## config.mk

```make
export PLATFORM = ihp-sg13g2
export DESIGN_NAME = adc_lvds_frame_generator
export DESIGN_NICKNAME = d
export VERILOG_FILES = /design/src/rtl/adc_lvds_pkg.sv /design/src/rtl/adc_lvds_frame_generator_word_source.sv /design/src/rtl/adc_lvds_frame_generator.sv
export SDC_FILE = /design/constraint.sdc
export NUM_CORES = 1
export LEC_CHECK = 0
export ABC_AREA = 1
export BUFFER_PORTS_ARGS = -buffer_cell sg13g2_buf_1
export CORE_UTILIZATION = 25
export CTS_CLUSTER_DIAMETER = 30
export DETAILED_ROUTE_END_ITERATION = 16
export HOLD_SLACK_MARGIN = 0.03
export PLACE_DENSITY = 0.41
export SYNTH_ARGS = -nofsm -noshare
export SYNTH_HDL_FRONTEND = slang
export SYNTH_SLANG_ARGS = --single-unit
```

## constraint.sdc

```tcl
create_clock -name i_lvds_bitClk -period 2.8 [get_ports i_lvds_bitClk]
set_clock_uncertainty 0.05 [all_clocks]
set_input_delay 0.56 -clock i_lvds_bitClk [delete_from_list [all_inputs] [get_ports i_lvds_bitClk]]
set_output_delay 0.56 -clock i_lvds_bitClk [all_outputs]
set_load 0.02 [all_outputs]
```

## src/rtl/adc_lvds_pkg.sv

```systemverilog
package adc_lvds_pkg;

  localparam int unsigned DEF_SAMPLE_WIDTH = 12;
  localparam int unsigned DEF_LANES        = 2;

  typedef enum logic [1:0] {
    TM_DATA = 2'b00,
    TM_RAMP = 2'b01,
    TM_IDLE = 2'b10,
    TM_ALT  = 2'b11
  } test_mode_e;

  typedef enum logic [1:0] {
    ST_IDLE = 2'd0,
    ST_SYNC = 2'd1,
    ST_RUN  = 2'd2
  } state_e;

endpackage

```

## src/rtl/adc_lvds_frame_generator_word_source.sv

```systemverilog
module adc_lvds_word_source
  import adc_lvds_pkg::*;
#(
  parameter int unsigned             SAMPLE_WIDTH = DEF_SAMPLE_WIDTH,
  parameter logic [SAMPLE_WIDTH-1:0] IDLE_WORD    = 12'h800
) (
  input  logic                    clk,
  input  logic                    rst_n,
  input  logic [1:0]              mode,
  input  logic [SAMPLE_WIDTH-1:0] sample,
  input  logic                    sample_valid,
  output logic                    sample_ready,
  input  logic                    load,
  input  logic                    restart,
  output logic [SAMPLE_WIDTH-1:0] word,
  output logic                    underrun
);

  test_mode_e                mode_e;
  logic [SAMPLE_WIDTH-1:0]   hold_word;
  logic                      hold_full;
  logic                      hold_full_nxt;
  logic [SAMPLE_WIDTH-1:0]   ramp;
  logic                      alt_sel;
  logic [SAMPLE_WIDTH-1:0]   alt_a;
  logic                      accept;
  logic                      consume;

  assign mode_e = test_mode_e'(mode);

  // 0xAAA-style pattern stretched or cut to the sample width: bit i = i mod 2.
  always_comb begin
    alt_a = '0;
    for (int unsigned i = 0; i < SAMPLE_WIDTH; i++) begin
      alt_a[i] = i[0];
    end
  end

  always_comb begin
    word     = IDLE_WORD;
    underrun = 1'b0;
    case (mode_e)
      TM_DATA: begin
        word     = hold_full ? hold_word : IDLE_WORD;
        underrun = load && !hold_full;
      end
      TM_RAMP: word = ramp;
      TM_IDLE: word = IDLE_WORD;
      TM_ALT:  word = alt_sel ? ~alt_a : alt_a;
      default: word = IDLE_WORD;
    endcase
  end

  assign accept        = sample_valid && sample_ready;
  assign consume       = load && (mode_e == TM_DATA) && hold_full;
  assign hold_full_nxt = (hold_full && !consume) || accept;

  always_ff @(posedge clk or negedge rst_n) begin
    if (!rst_n) begin
      hold_word    <= '0;
      hold_full    <= 1'b0;
      sample_ready <= 1'b0;
      ramp         <= '0;
      alt_sel      <= 1'b0;
    end else begin
      hold_full    <= hold_full_nxt;
      sample_ready <= !hold_full_nxt;
      if (accept) begin
        hold_word <= sample;
      end
      if (load && (mode_e == TM_RAMP)) begin
        ramp <= ramp + SAMPLE_WIDTH'(1);
      end
      if (restart) begin
        alt_sel <= 1'b0;
      end else if (load && (mode_e == TM_ALT)) begin
        alt_sel <= !alt_sel;
      end
    end
  end

endmodule

```

## src/rtl/adc_lvds_frame_generator.sv

```systemverilog
module adc_lvds_frame_generator
  import adc_lvds_pkg::*;
#(
  parameter int unsigned             SAMPLE_WIDTH    = DEF_SAMPLE_WIDTH,
  parameter int unsigned             LANES           = DEF_LANES,
  parameter int unsigned             PREAMBLE_FRAMES = 4,
  parameter logic [SAMPLE_WIDTH-1:0] IDLE_WORD       = 12'h800
) (
  input  logic                    i_lvds_bitClk,
  input  logic                    i_rst_n,
  input  logic                    i_enable,
  input  logic [1:0]              i_testMode,
  input  logic [SAMPLE_WIDTH-1:0] i_sample,
  input  logic                    i_sampleValid,
  output logic                    o_sampleReady,
  input  logic                    i_clrUnderrun,
  output logic                    o_frameClk,
  output logic [LANES-1:0]        o_data,
  output logic                    o_frameStart,
  output logic                    o_underrun,
  output logic [15:0]             o_frameCount
);

  localparam int unsigned FRAME_LEN = SAMPLE_WIDTH / LANES;
  localparam int unsigned PHASE_W   = $clog2(FRAME_LEN);
  localparam int unsigned PRE_W     = (PREAMBLE_FRAMES > 1) ? $clog2(PREAMBLE_FRAMES) : 1;

  localparam logic [PHASE_W-1:0] PH_LAST  = PHASE_W'(FRAME_LEN - 1);
  localparam logic [PHASE_W-1:0] PH_HALF  = PHASE_W'(FRAME_LEN / 2);
  localparam logic [PRE_W-1:0]   PRE_LAST = PRE_W'(PREAMBLE_FRAMES - 1);

  if (((SAMPLE_WIDTH % LANES) != 0) || (FRAME_LEN < 4) || ((FRAME_LEN % 2) != 0) ||
      (PREAMBLE_FRAMES < 1)) begin : g_param_check
    $error("adc_lvds_frame_generator: SAMPLE_WIDTH/LANES must be an even integer >= 4 and PREAMBLE_FRAMES >= 1");
  end

  state_e                  state;
  state_e                  nxt_state;
  logic [PHASE_W-1:0]      phase;
  logic [PHASE_W-1:0]      nxt_phase;
  logic [PRE_W-1:0]        pre_cnt;
  logic [PRE_W-1:0]        nxt_pre;
  logic [SAMPLE_WIDTH-1:0] shift_word;
  logic [SAMPLE_WIDTH-1:0] nxt_word;
  logic [LANES-1:0]        nxt_data;
  logic                    stop_req;
  logic                    stop;
  logic                    last_phase;
  logic                    load;
  logic                    sync_entry;
  logic                    active_nxt;
  logic [SAMPLE_WIDTH-1:0] src_word;
  logic                    src_underrun;

  adc_lvds_word_source #(
    .SAMPLE_WIDTH (SAMPLE_WIDTH),
    .IDLE_WORD    (IDLE_WORD)
  ) u_word_source (
    .clk          (i_lvds_bitClk),
    .rst_n        (i_rst_n),
    .mode         (i_testMode),
    .sample       (i_sample),
    .sample_valid (i_sampleValid),
    .sample_ready (o_sampleReady),
    .load         (load),
    .restart      (sync_entry),
    .word         (src_word),
    .underrun     (src_underrun)
  );

  always_comb begin
    nxt_state  = state;
    nxt_phase  = phase;
    nxt_pre    = pre_cnt;
    nxt_word   = shift_word;
    load       = 1'b0;
    sync_entry = 1'b0;
    stop       = stop_req || !i_enable;
    last_phase = (phase == PH_LAST);
    case (state)
      ST_IDLE: begin
        if (i_enable) begin
          nxt_state  = ST_SYNC;
          nxt_phase  = '0;
          nxt_pre    = '0;
          nxt_word   = IDLE_WORD;
          sync_entry = 1'b1;
        end
      end
      ST_SYNC: begin
        nxt_phase = last_phase ? '0 : phase + PHASE_W'(1);
        if (last_phase) begin
          if (stop) begin
            nxt_state = ST_IDLE;
          end else if (pre_cnt == PRE_LAST) begin
            nxt_state = ST_RUN;
            load      = 1'b1;
            nxt_word  = src_word;
          end else begin
            nxt_pre  = pre_cnt + PRE_W'(1);
            nxt_word = IDLE_WORD;
          end
        end
      end
      ST_RUN: begin
        nxt_phase = last_phase ? '0 : phase + PHASE_W'(1);
        if (last_phase) begin
          if (stop) begin
            nxt_state = ST_IDLE;
          end else begin
            load     = 1'b1;
            nxt_word = src_word;
          end
        end
      end
      default: begin
        nxt_state = ST_IDLE;
        nxt_phase = '0;
      end
    endcase
  end

  assign active_nxt = (nxt_state != ST_IDLE);

  // Outputs are registered from the next-cycle phase/word so they line up with the phase they describe.
  always_comb begin
    nxt_data = '0;
    for (int unsigned p = 0; p < FRAME_LEN; p++) begin
      if (nxt_phase == PHASE_W'(p)) begin
        nxt_data = nxt_word[p*LANES +: LANES];
      end
    end
  end

  always_ff @(posedge i_lvds_bitClk or negedge i_rst_n) begin
    if (!i_rst_n) begin
      state        <= ST_IDLE;
      phase        <= '0;
      pre_cnt      <= '0;
      shift_word   <= '0;
      stop_req     <= 1'b0;
      o_frameClk   <= 1'b0;
      o_data       <= '0;
      o_frameStart <= 1'b0;
      o_underrun   <= 1'b0;
      o_frameCount <= '0;
    end else begin
      state      <= nxt_state;
      phase      <= nxt_phase;
      pre_cnt    <= nxt_pre;
      shift_word <= nxt_word;
      // A disable seen anywhere in the frame is latched so the frame still ends in IDLE.
      stop_req   <= (nxt_state == ST_IDLE) ? 1'b0
                  : (stop_req || ((state != ST_IDLE) && !i_enable));

      o_frameClk   <= active_nxt && (nxt_phase < PH_HALF);
      o_data       <= active_nxt ? nxt_data : '0;
      o_frameStart <= active_nxt && (nxt_phase == '0);

      if (src_underrun) begin
        o_underrun <= 1'b1;
      end else if (i_clrUnderrun) begin
        o_underrun <= 1'b0;
      end

      if (sync_entry) begin
        o_frameCount <= '0;
      end else if (active_nxt && (nxt_phase == '0)) begin
        o_frameCount <= o_frameCount + 16'd1;
      end
    end
  end

endmodule

```

==> impl_metrics.yaml, run 1 <==
die:
  rows: 39
  core-area_mm2: 0.0223
  die_height_um: 187
  die_area_mm2: 0.0349
  boundaryPins: 41
  start_util_pct: 25.9
  die_x_um: 187
  tap-cell-count: 0
placed_design:
  dp_cells: 391
  io_buffers: 40
  dp_hpwl_um: 8210
  place_congestion: 0.467
grt:
  grt_use_total_pct: 4.32
  antenna_found_initial: 0
  grt_pass1_wl_um: 16500
  grt_overflow: 0
  grt_max_degree: 17
  grt_pass1_vias: 2650
worst_setup_path:
  cp_max_fo: 8
  rrSetupSlack_ps: 1130
  rr_endpoint: "o_frameCount[14]"
  cp.required_ps: 2910
  r2r_cells: 13
  cp-start-kind: "input port"
  reg2reg_from: "state[1]"
  cp-end-kind: "flop"
  cp.arrival_ps: 1840
  path_class: "input port to flop"
clock_network:
  cts_resized: 0
  clock_latency_ps: 290
  htree_levels: 4
  ctsLongestPathBuffers: 2
  cts.sinks: 68
  cts_hold_repair.buffers: 0
  post-cts-setup-buffers: 0
  tritoncts: "built"
  cts_made_buffers: 17
  path_clk_slew_ps: 30
  cts_root_buf: "buf_8"
sta:
  finalSetupTns_ps: 0
  timing.final.crit_share_pct: 61.7
  final_hold_viol_count: 0
  drv_fanout: 1
  finalCriticalPeriod_ps: 1730
  setup_violations: 0
  worst_pin_slew_ps: 329
  rsz0062_at_grt: "false"
  relSlewSlack_pct: 86.9
  fmax_mhz: 579
  slew_violations: 0
logic_synthesis:
  synth_compound_area_share_pct: 11.7
  synth.area.mux_share_pct: 3.46
  synth_top_area_share_pct: 57.8
  synth_area_mm2: 0.00576
  synth.largest_area_cell: "dfrbpq_1"
  synth_warnings: 1
  synthCells: 339
  yosysSeqAreaShare_pct: 57.8
  synth_comb_area_leader: "simple AND/OR/NAND/NOR gates"
  synthSimpleGateAreaFrac_pct: 18.5
  syn_nets: 358
  yosys-top-cells-area: "dfrbpq_1 58%, nand2_1 5.5%, inv_1 4.5%"
  synth_xor_area_share_pct: 2.52
  syn-mean-instance-area_um2: 17.0
  synth_flop_cell: "dfrbpq_1"
  yosysUniqueCellTypes: 28
  ys_ff_latch: 68
job:
  maxCapViolCount: 0
routing:
  drtAntennaViolNets: 0
  wl_per_cell_um: 25.1
  vias: 2455
  first_iter_violations: 122
  routed_wl_um: 10500
  firstDrtPassIters: 4
  routed_via_density: 5.85
  post-route-drc-count: 0
power:
  p_leak_nw: 990
  sequentialPowerShare_pct: 48.2
  combPwrFrac_pct: 16.5
  internal_power_mw: 2.65
  irDropWorstVdd_mv: 3.39
  clkPwrFrac_pct: 35.3
  power_switching_share_pct: 24.0
  power_density_mw_per_mm2: 501
  p_sw_mw: 0.836
final_layout:
  nets: 429
  final_cell_count_no_fill: 420
  final_layout_size_suffix_gt1_share_pct: 8.57
  fill_cells: 1494
  diodes: 0
  area_growth_pct: 20.6
hold_path:
  min-delay-start: "pre_cnt[1]"
  worstHoldPathType: "flop to flop"
  whs_path_depth: 2
  min_to: "pre_cnt[1]"
status:
  violations: "max-fanout violations"
  status: "finished with violations"
-- placed cells by master (no fill, tap or decap), drive strengths merged, types with 11 or more instances in the layout --
master,synthesis,routed
nand3,13,13
buf,7,76
dfrbpq,68,68
nor2,35,35
nand2,47,47
mux2,11,11
nor3,13,13
o21ai,23,23
a21oi,28,28
inv,52,64
-- synthesized netlist by cell type, types with 3 or more instances --
cell type	instances
nand2_1	44
a221oi_1	10
a21oi_1	28
o21ai_1	23
nor2_2	3
nand2_2	3
nor2_1	32
inv_1	48
nand3_1	13
nand4_1	5
mux2_1	11
nor3_1	8
inv_2	4
a22oi_1	5
nor3_2	5
dfrbpq_1	68
xnor2_1	8
nor2b_2	3
buf_1	6
-- cell families (layout without fill, tap and decap cells) --
kind of cell	after synthesis	after routing
AOI/OAI and AO/OA	67	67
muxes	11	11
buffers and inverters	59	140
and+or+nand+nor	124	124
DFF	68	68
xor gates and xnor gates	10	10
-- sequential cells by signal, indices dropped and copies added, names as in the netlist --
name / flops
u_word_source.alt_sel: 1
o_underrun: 1
u_word_source.hold_full: 1
shift_word: 12
o_frameClk: 1
phase: 3
o_data: 2
stop_req: 1
state: 2
pre_cnt: 2
u_word_source.sample_ready: 1
u_word_source.ramp: 12
o_frameStart: 1
o_frameCount: 16
u_word_source.hold_word: 12
-- per-layer routing --
metal,track usage (%),wire [µm]
Metal3,7.40,4870
Metal2,10.2,5540
Metal5,0,0
Metal4,0,110
-- cell type report --
type / count / area, µm² / area share (%)
Clock buffer: 17 / 749 / 10.8
Clock inverter: 12 / 65.3 / 0.940
Inverter: 52 / 290 / 4.18
Multi-Input combinational cell: 212 / 2080 / 30.0
Sequential cell: 68 / 3330 / 47.9
Timing Repair Buffer: 59 / 428 / 6.16
-- power groups by stage --
stage               combinational (mW)  clock (mW)  sequential (mW)
floorplan                        0.348           0             1.73
global placement                 0.587           0             1.70
detailed placement               0.586           0             1.70
CTS                              0.587        1.26             1.69
global route                     0.647        1.29             1.70
finish                           0.575        1.23             1.68
-- stage by stage --
step / worst slack [ps] / power [mW] / util, % / area, µm² / hold slack, ps
6_report: 1070 / 3.48 / 31.2 / 6950 / 238
5_1_grt: 950 / 3.65 / 31.2 / 6950 / 256
4_1_cts: 1090 / 3.53 / 31.2 / 6950 / 245
3_5_place_dp: 779 / 2.28 / 27.5 / 6130 / 236
3_3_place_gp: 807 / 2.29 / 27.5 / 6130 / 227
2_1_floorplan: 1180 / 2.08 / - / 5760 / 211
-- critical path, stage by stage --
cell and delay [ps]:
buf_1 80, inv_1 50, nand2_1 40, inv_1 50, a21oi_1 170, inv_2 80
nor3_2 150, nand2_2 190, inv_2 90, buf_1 170, nand3_1 110, a22oi_1 90
-- worst max-delay path by stage --
stage	start	end	slack [ps]	depth (start not counted)
3_5_place_dp	i_enable	o_frameCount[14]	780	12
5_1_grt	phase[0]	o_frameCount[13]	950	13
6_report	i_enable	o_frameCount[14]	1070	12
4_1_cts	i_enable	o_frameCount[14]	1090	12
2_1_floorplan	i_enable	o_frameCount[14]	1180	11
3_3_place_gp	i_enable	o_frameCount[14]	810	12
(Power assumes the default switching activity.)
==> run 2, diff against run 1 <==
- ABC_AREA: 1 -> 0
- clock period: 2.8 -> 1.7 ns (I/O delays scaled with it)
==> run 2 against run 1 <==
  * The run still ends with max-fanout violations unresolved
  * Area after synthesis up 9.4%
  * Power up 66%
  * Sequential share of layout area down 5.0 points
  * Routed wire length up 21%
  * Register-to-register slack worse by 990 ps
  * Setup slack worse by 930 ps
  * Hold slack worse by 57 ps
  * Core utilization up 0.48 points
  * Highest routed layer unchanged
==> impl_metrics.yaml, run 2 <==
status:
  status: "finished with violations"
  violations: "max-fanout violations"
sta:
  fmax_mhz: 642
  final_hold_viol_count: 0
  worst_pin_slew_ps: 289
  relSlewSlack_pct: 88.5
  setup_violations: 0
  setup_ws_ps: 142
  finalSetupTns_ps: 0
  drv_fanout: 1
  timing.final.crit_share_pct: 91.6
  rsz0062_at_grt: "false"
  slew_violations: 0
  finalCriticalPeriod_ps: 1560
logic_synthesis:
  synth_top_area_share_pct: 52.9
  synth_xor_area_share_pct: 3.22
  synth_most_common_cell: "dfrbpq_1"
  yosys-top-cells-area: "dfrbpq_1 53%, o21ai_1 6.2%, mux2_1 4.6%"
  synth_flop_cell: "dfrbpq_1"
  syn-mean-instance-area_um2: 17.1
  yosysSeqAreaShare_pct: 52.9
  syn_nets: 387
  synth_compound_area_share_pct: 13.1
  synthCells: 368
  yosysUniqueCellTypes: 32
  synth_area_mm2: 0.00630
  yosys-top-cells-count: "68 x dfrbpq_1, 43 x o21ai_1, 37 x nand2_1"
  synth.largest_area_cell: "dfrbpq_1"
  synth.area.mux_share_pct: 4.61
  synth_comb_area_leader: "simple AND/OR/NAND/NOR gates"
  synthSimpleGateAreaFrac_pct: 21.8
  ys_ff_latch: 68
  synth_warnings: 1
worst_setup_path:
  cp.required_ps: 1830
  cp_max_fo: 6
  crit_top_cell: "nand3b_1"
  path_cells: "nand3b_1 -> buf_8 -> buf_1 -> nand3b_1 -> buf_2 -> nor3_1 -> a22oi_1 -> a21o_1 -> nand3_1 -> and3_1"
  slowest_delay_ps: 200
  r2r_cells: 10
  cp-start-kind: "flop"
  cp-end-kind: "flop"
  slowest_stage: "nor3_1"
  path_class: "flop to flop"
  cp.arrival_ps: 1690
die:
  rows: 41
  die_x_um: 194
  tap-cell-count: 0
  core-area_mm2: 0.0245
  start_util_pct: 25.7
  die_area_mm2: 0.0376
  boundaryPins: 41
  die_height_um: 194
power:
  combPwrFrac_pct: 19.4
  sequentialPowerShare_pct: 45.8
  irDropWorstVdd_mv: 5.22
  p_sw_mw: 1.37
  p_leak_nw: 1090
  clkPwrFrac_pct: 34.8
  power_density_mw_per_mm2: 744
  power_switching_share_pct: 23.7
  internal_power_mw: 4.41
clock_network:
  cts.sinks: 68
  clock_latency_ps: 300
  htree_levels: 4
  cts_root_buf: "buf_8"
  ctsLongestPathBuffers: 2
  cts_made_buffers: 17
  tritoncts: "built"
  path_clk_slew_ps: 30
final_layout:
  finish.utilization_pct: 31.6
  area_growth_pct: 23.3
  seqCellArea_mm2: 0.00333
  fill_cells: 1624
  nets: 492
  multiInputGateArea_mm2: 0.00270
  largest_reg_flops: 16
  regMostFlops: "o_frameCount"
  final_layout_size_suffix_gt1_share_pct: 8.49
  final_common_cell: "buf_1"
  diodes: 0
  final_cell_mix: "88 x buf_1, 67 x dfrbpq_1, 43 x o21ai_1"
routing:
  wl_per_cell_um: 26.3
  first_iter_violations: 93
  routed-wl-metal4_um: 59
  wl_metal2_um: 7040
  routed_via_density: 5.99
  drtAntennaViolNets: 0
  post-route-drc-count: 0
  wl_metal3_um: 5610
  firstDrtPassIters: 4
  routed_wl_um: 12700
  vias: 2892
grt:
  grt_use_total_pct: 4.84
  grt_pass1_vias: 3097
  grt_pass1_wl_um: 20500
  grt_max_degree: 17
  antenna_found_initial: 0
  grt_overflow: 0
hold_path:
  whs_path_depth: 2
  worstHoldPathType: "input port to flop"
placed_design:
  place_congestion: 0.476
  place_ws_ps: -7.32
  io_buffers: 40
  dp_hpwl_um: 9830
job:
  maxCapViolCount: 0
[run 2: cell families after synthesis]
group,count (synthesis)
buf+inv,34
xor+xnor,14
simple gates,151
compound gates,85
mux,16
flops,68
[run 2: stage by stage]
step	hold WS [ps]	area (µm²)	std cells	power [mW]
finish	181	7770	483	5.78
detailed placement	221	6880	445	3.78
global route	139	7770	483	6.08
CTS	159	7690	474	5.83
floorplan	209	6300	368	3.40
global placement	223	6880	445	3.79
[run 2: repair_timing]
action	4_1_cts	5_1_grt
resized for setup	0	2
setup endpoints to repair	0	9
hold buffers	0	0
setup buffers	0	9
[run 2: worst max-delay path: cells and delay by family (launching register included)]
family,cells,cell delay [ps]
AND/OR/NAND/NOR,5,630
buffers and inverters,3,310
AO/OA/AOI/OAI,2,270
flip-flops,1,180
[run 2: per-layer routing]
layer	part of all wire, %	global-route usage (%)	up-vias
Metal5	0	0	-
Metal4	0.46	0	0
Metal3	44	7.79	11
Metal2	55	12.0	1317
Metal1	-	-	1564
[run 2: path summary, 6_finish.rpt]
check,from,endpoint,slack (ps)
worst max-delay path,phase[1],o_data[0],140
worst min-delay path,i_sample[5],u_word_source.hold_word[5],180
worst max register to register,phase[1],o_data[0],140
worst min register to register,u_word_source.ramp[11],u_word_source.ramp[11],220
max in group asynchronous,i_rst_n,u_word_source.hold_word[11],920
min in group asynchronous,i_rst_n,u_word_source.sample_ready,420
[run 2: power groups by stage]
| stage | logic, mW | registers [mW] | clock network, mW |
|---|---|---|---|
| 2_1_floorplan | 0.717 | 2.68 | 0 |
| 6_report | 1.12 | 2.65 | 2.01 |
| 3_3_place_gp | 1.11 | 2.67 | 0 |
| 5_1_grt | 1.27 | 2.68 | 2.12 |
| 3_5_place_dp | 1.11 | 2.67 | 0 |
| 4_1_cts | 1.11 | 2.66 | 2.06 |
[run 2: cell type report]
cell class | count | share of cell area, %
clock inverters | 12 | 0.841
multi-input cells | 266 | 34.7
repair buffers | 103 | 10.7
flip-flops and latches | 68 | 42.9
clock buffers | 17 | 9.65
inverters | 17 | 1.21
==> run 3, diff against run 2 <==
- BUFFER_PORTS_ARGS: -buffer_cell sg13g2_buf_1 -> not set
- DONT_BUFFER_PORTS: not set -> 1
- PLACE_DENSITY: 0.41 -> 0.39
==> run 3 against run 2 <==
  * The flow still finishes with violations (max-fanout violations)
  * Clock power hardly changed
  * Critical path depth fell by 2
  * Maximum frequency grew 0.30%
  * Via count is 5.7% lower
  * Non-clock buffer count shrank 62
  * First-iteration DRC count grew 32%
  * Combinational power fell by 7%
  * Final cell count is 13% lower
  * Critical path type unchanged
  * Critical endpoint unchanged
==> impl_metrics.yaml, run 3 (synthesis gave the netlist of run 2 again) <==
final_layout:
  fill_cells: 1652
  final_cell_mix: "67 x dfrbpq_1, 43 x o21ai_1, 36 x nand2_1"
  final_layout_size_suffix_gt1_share_pct: 8.79
  regMostFlops: "o_frameCount"
  diodes: 0
  final_common_cell: "dfrbpq_1"
  area_growth_pct: 15.3
  nets: 430
  fin_area_mm2: 0.00726
  final_cell_count_no_fill: 421
  largest_reg_flops: 16
grt:
  use_metal2_pct: 11.5
  grt_overflow: 0
  antenna_found_initial: 0
  top_usage_layer: "Metal2"
  metal4_usage_pct: 0
  grt_max_degree: 69
  grt_pass1_wl_um: 19600
  grtUsagemetal3_pct: 7.72
  grt_use_total_pct: 4.72
  grt_pass1_vias: 2886
sta:
  setup_violations: 0
  fmax_mhz: 644
  slew_violations: 0
  relSlewSlack_pct: 89.0
  finalSetupTns_ps: 0
  final_hold_viol_count: 0
  setup_ws_ps: 147
  drv_fanout: 1
  finalCriticalPeriod_ps: 1550
  worst_pin_slew_ps: 276
  timing.final.crit_share_pct: 91.4
die:
  start_util_pct: 25.7
  die_x_um: 194
  core-area_mm2: 0.0245
  die_area_mm2: 0.0376
  tap-cell-count: 0
  boundaryPins: 41
  rows: 41
  die_height_um: 194
power:
  p_sw_mw: 1.33
  irDropWorstVdd_mv: 7.06
  combPwrFrac_pct: 18.3
  internal_power_mw: 4.36
  power_density_mw_per_mm2: 783
  power_switching_share_pct: 23.4
  finalPower_mw: 5.69
  sequentialPowerShare_pct: 46.2
  clkPwrFrac_pct: 35.5
  p_leak_nw: 1120
routing:
  wl_metal2_um: 6600
  routed_wl_um: 12400
  first_iter_violations: 123
  routed-wl-metal4_um: 84
  wl_metal3_um: 5680
  drtAntennaViolNets: 0
  firstDrtPassIters: 4
  vias: 2727
  routed_via_density: 6.48
  post-route-drc-count: 0
  wl_per_cell_um: 29.4
worst_setup_path:
  path_class: "flop to flop"
  cp_max_fo: 7
  slowest_delay_ps: 250
  cp-start-kind: "flop"
  slowest_stage: "nor3_1"
  cp.required_ps: 1830
  startpoint: "state[0]"
  cp-end-kind: "flop"
  reg2reg_from: "state[0]"
  path_cells: "xor2_1 -> nand3b_1 -> buf_4 -> nor3_1 -> a22oi_1 -> a21o_1 -> nand3_1 -> and3_1"
  cp.arrival_ps: 1680
clock_network:
  cts.sinks: 68
  cts_made_buffers: 17
  path_clk_slew_ps: 30
  tritoncts: "built"
  cts_root_buf: "buf_8"
  cts_hold_repair.buffers: 0
  clock_latency_ps: 290
  htree_levels: 4
  ctsLongestPathBuffers: 2
placed_design:
  place_congestion: 0.478
  dp_cells: 390
  dp_hpwl_um: 9020
  place_ws_ps: 80.8
  io_buffers: 0
  dpl_cell_area_mm2: 0.00642
job:
  maxCapViolCount: 0
hold_path:
  worstHoldPathType: "input port to async pin"
status:
  violations: "max-fanout violations"
  status: "finished with violations"
## run 3: changes by cell type in the layout (fill, tap and decap cells not counted), sizes merged
cell,delta
buf,-62
## run 3: per-layer routing
layer / share of wire (%) / vias to the layer above
Metal3: 46 / 23
Metal5: 0 / -
Metal2: 53 / 1266
Metal4: 0.68 / 0
Metal1: - / 1438
## run 3: final cells by class
type                    count  area [µm²]  area share, %
multi-input cells         266        2700           37.1
clock inverters            12        65.3          0.899
clock buffers              17         749           10.3
repair buffers             41         325           4.47
inverters                  17        94.3           1.30
flip-flops and latches     68        3330           45.9
## run 3: worst paths after layout
kind / end / slack, ps / cells past startpoint
max: o_data[0] / 150 / 8
min: o_frameCount[10] / 100 / 0
max reg2reg: o_data[0] / 150 / 8
min reg2reg: u_word_source.ramp[11] / 230 / 1
max in group asynchronous: shift_word[3] / 1450 / 0
min in group i_lvds_bitClk: state[0] / 120 / 2
## run 3: worst max-delay path: cells and delay by family (launching register included)
kind	cells	cell delay, ps
simple gates	4	570
compound gates	2	260
flops	1	230
xor+xnor	1	190
buf+inv	1	130
## run 3: power by group through the flow
stage / Sequential [mW] / Combinational (mW) / Clock [mW]
floorplan: 2.68 / 0.717 / 0
global placement: 2.65 / 1.03 / 0
detailed placement: 2.65 / 1.02 / 0
CTS: 2.64 / 1.02 / 2.06
global route: 2.66 / 1.16 / 2.14
finish: 2.63 / 1.04 / 2.02
## run 3: metrics by stage
step           hold WS [ps]  util, %
5_1_grt                80.2     29.6
2_1_floorplan           209        -
3_5_place_dp            225     26.2
3_3_place_gp            224     26.2
4_1_cts                88.5     29.5
6_report               99.4     29.6
## run 3: timing repair
item	in CTS	in global routing
setup buffers	0	2
resized for setup	0	6
setup endpoints to repair	0	12
hold endpoints to repair	0	0
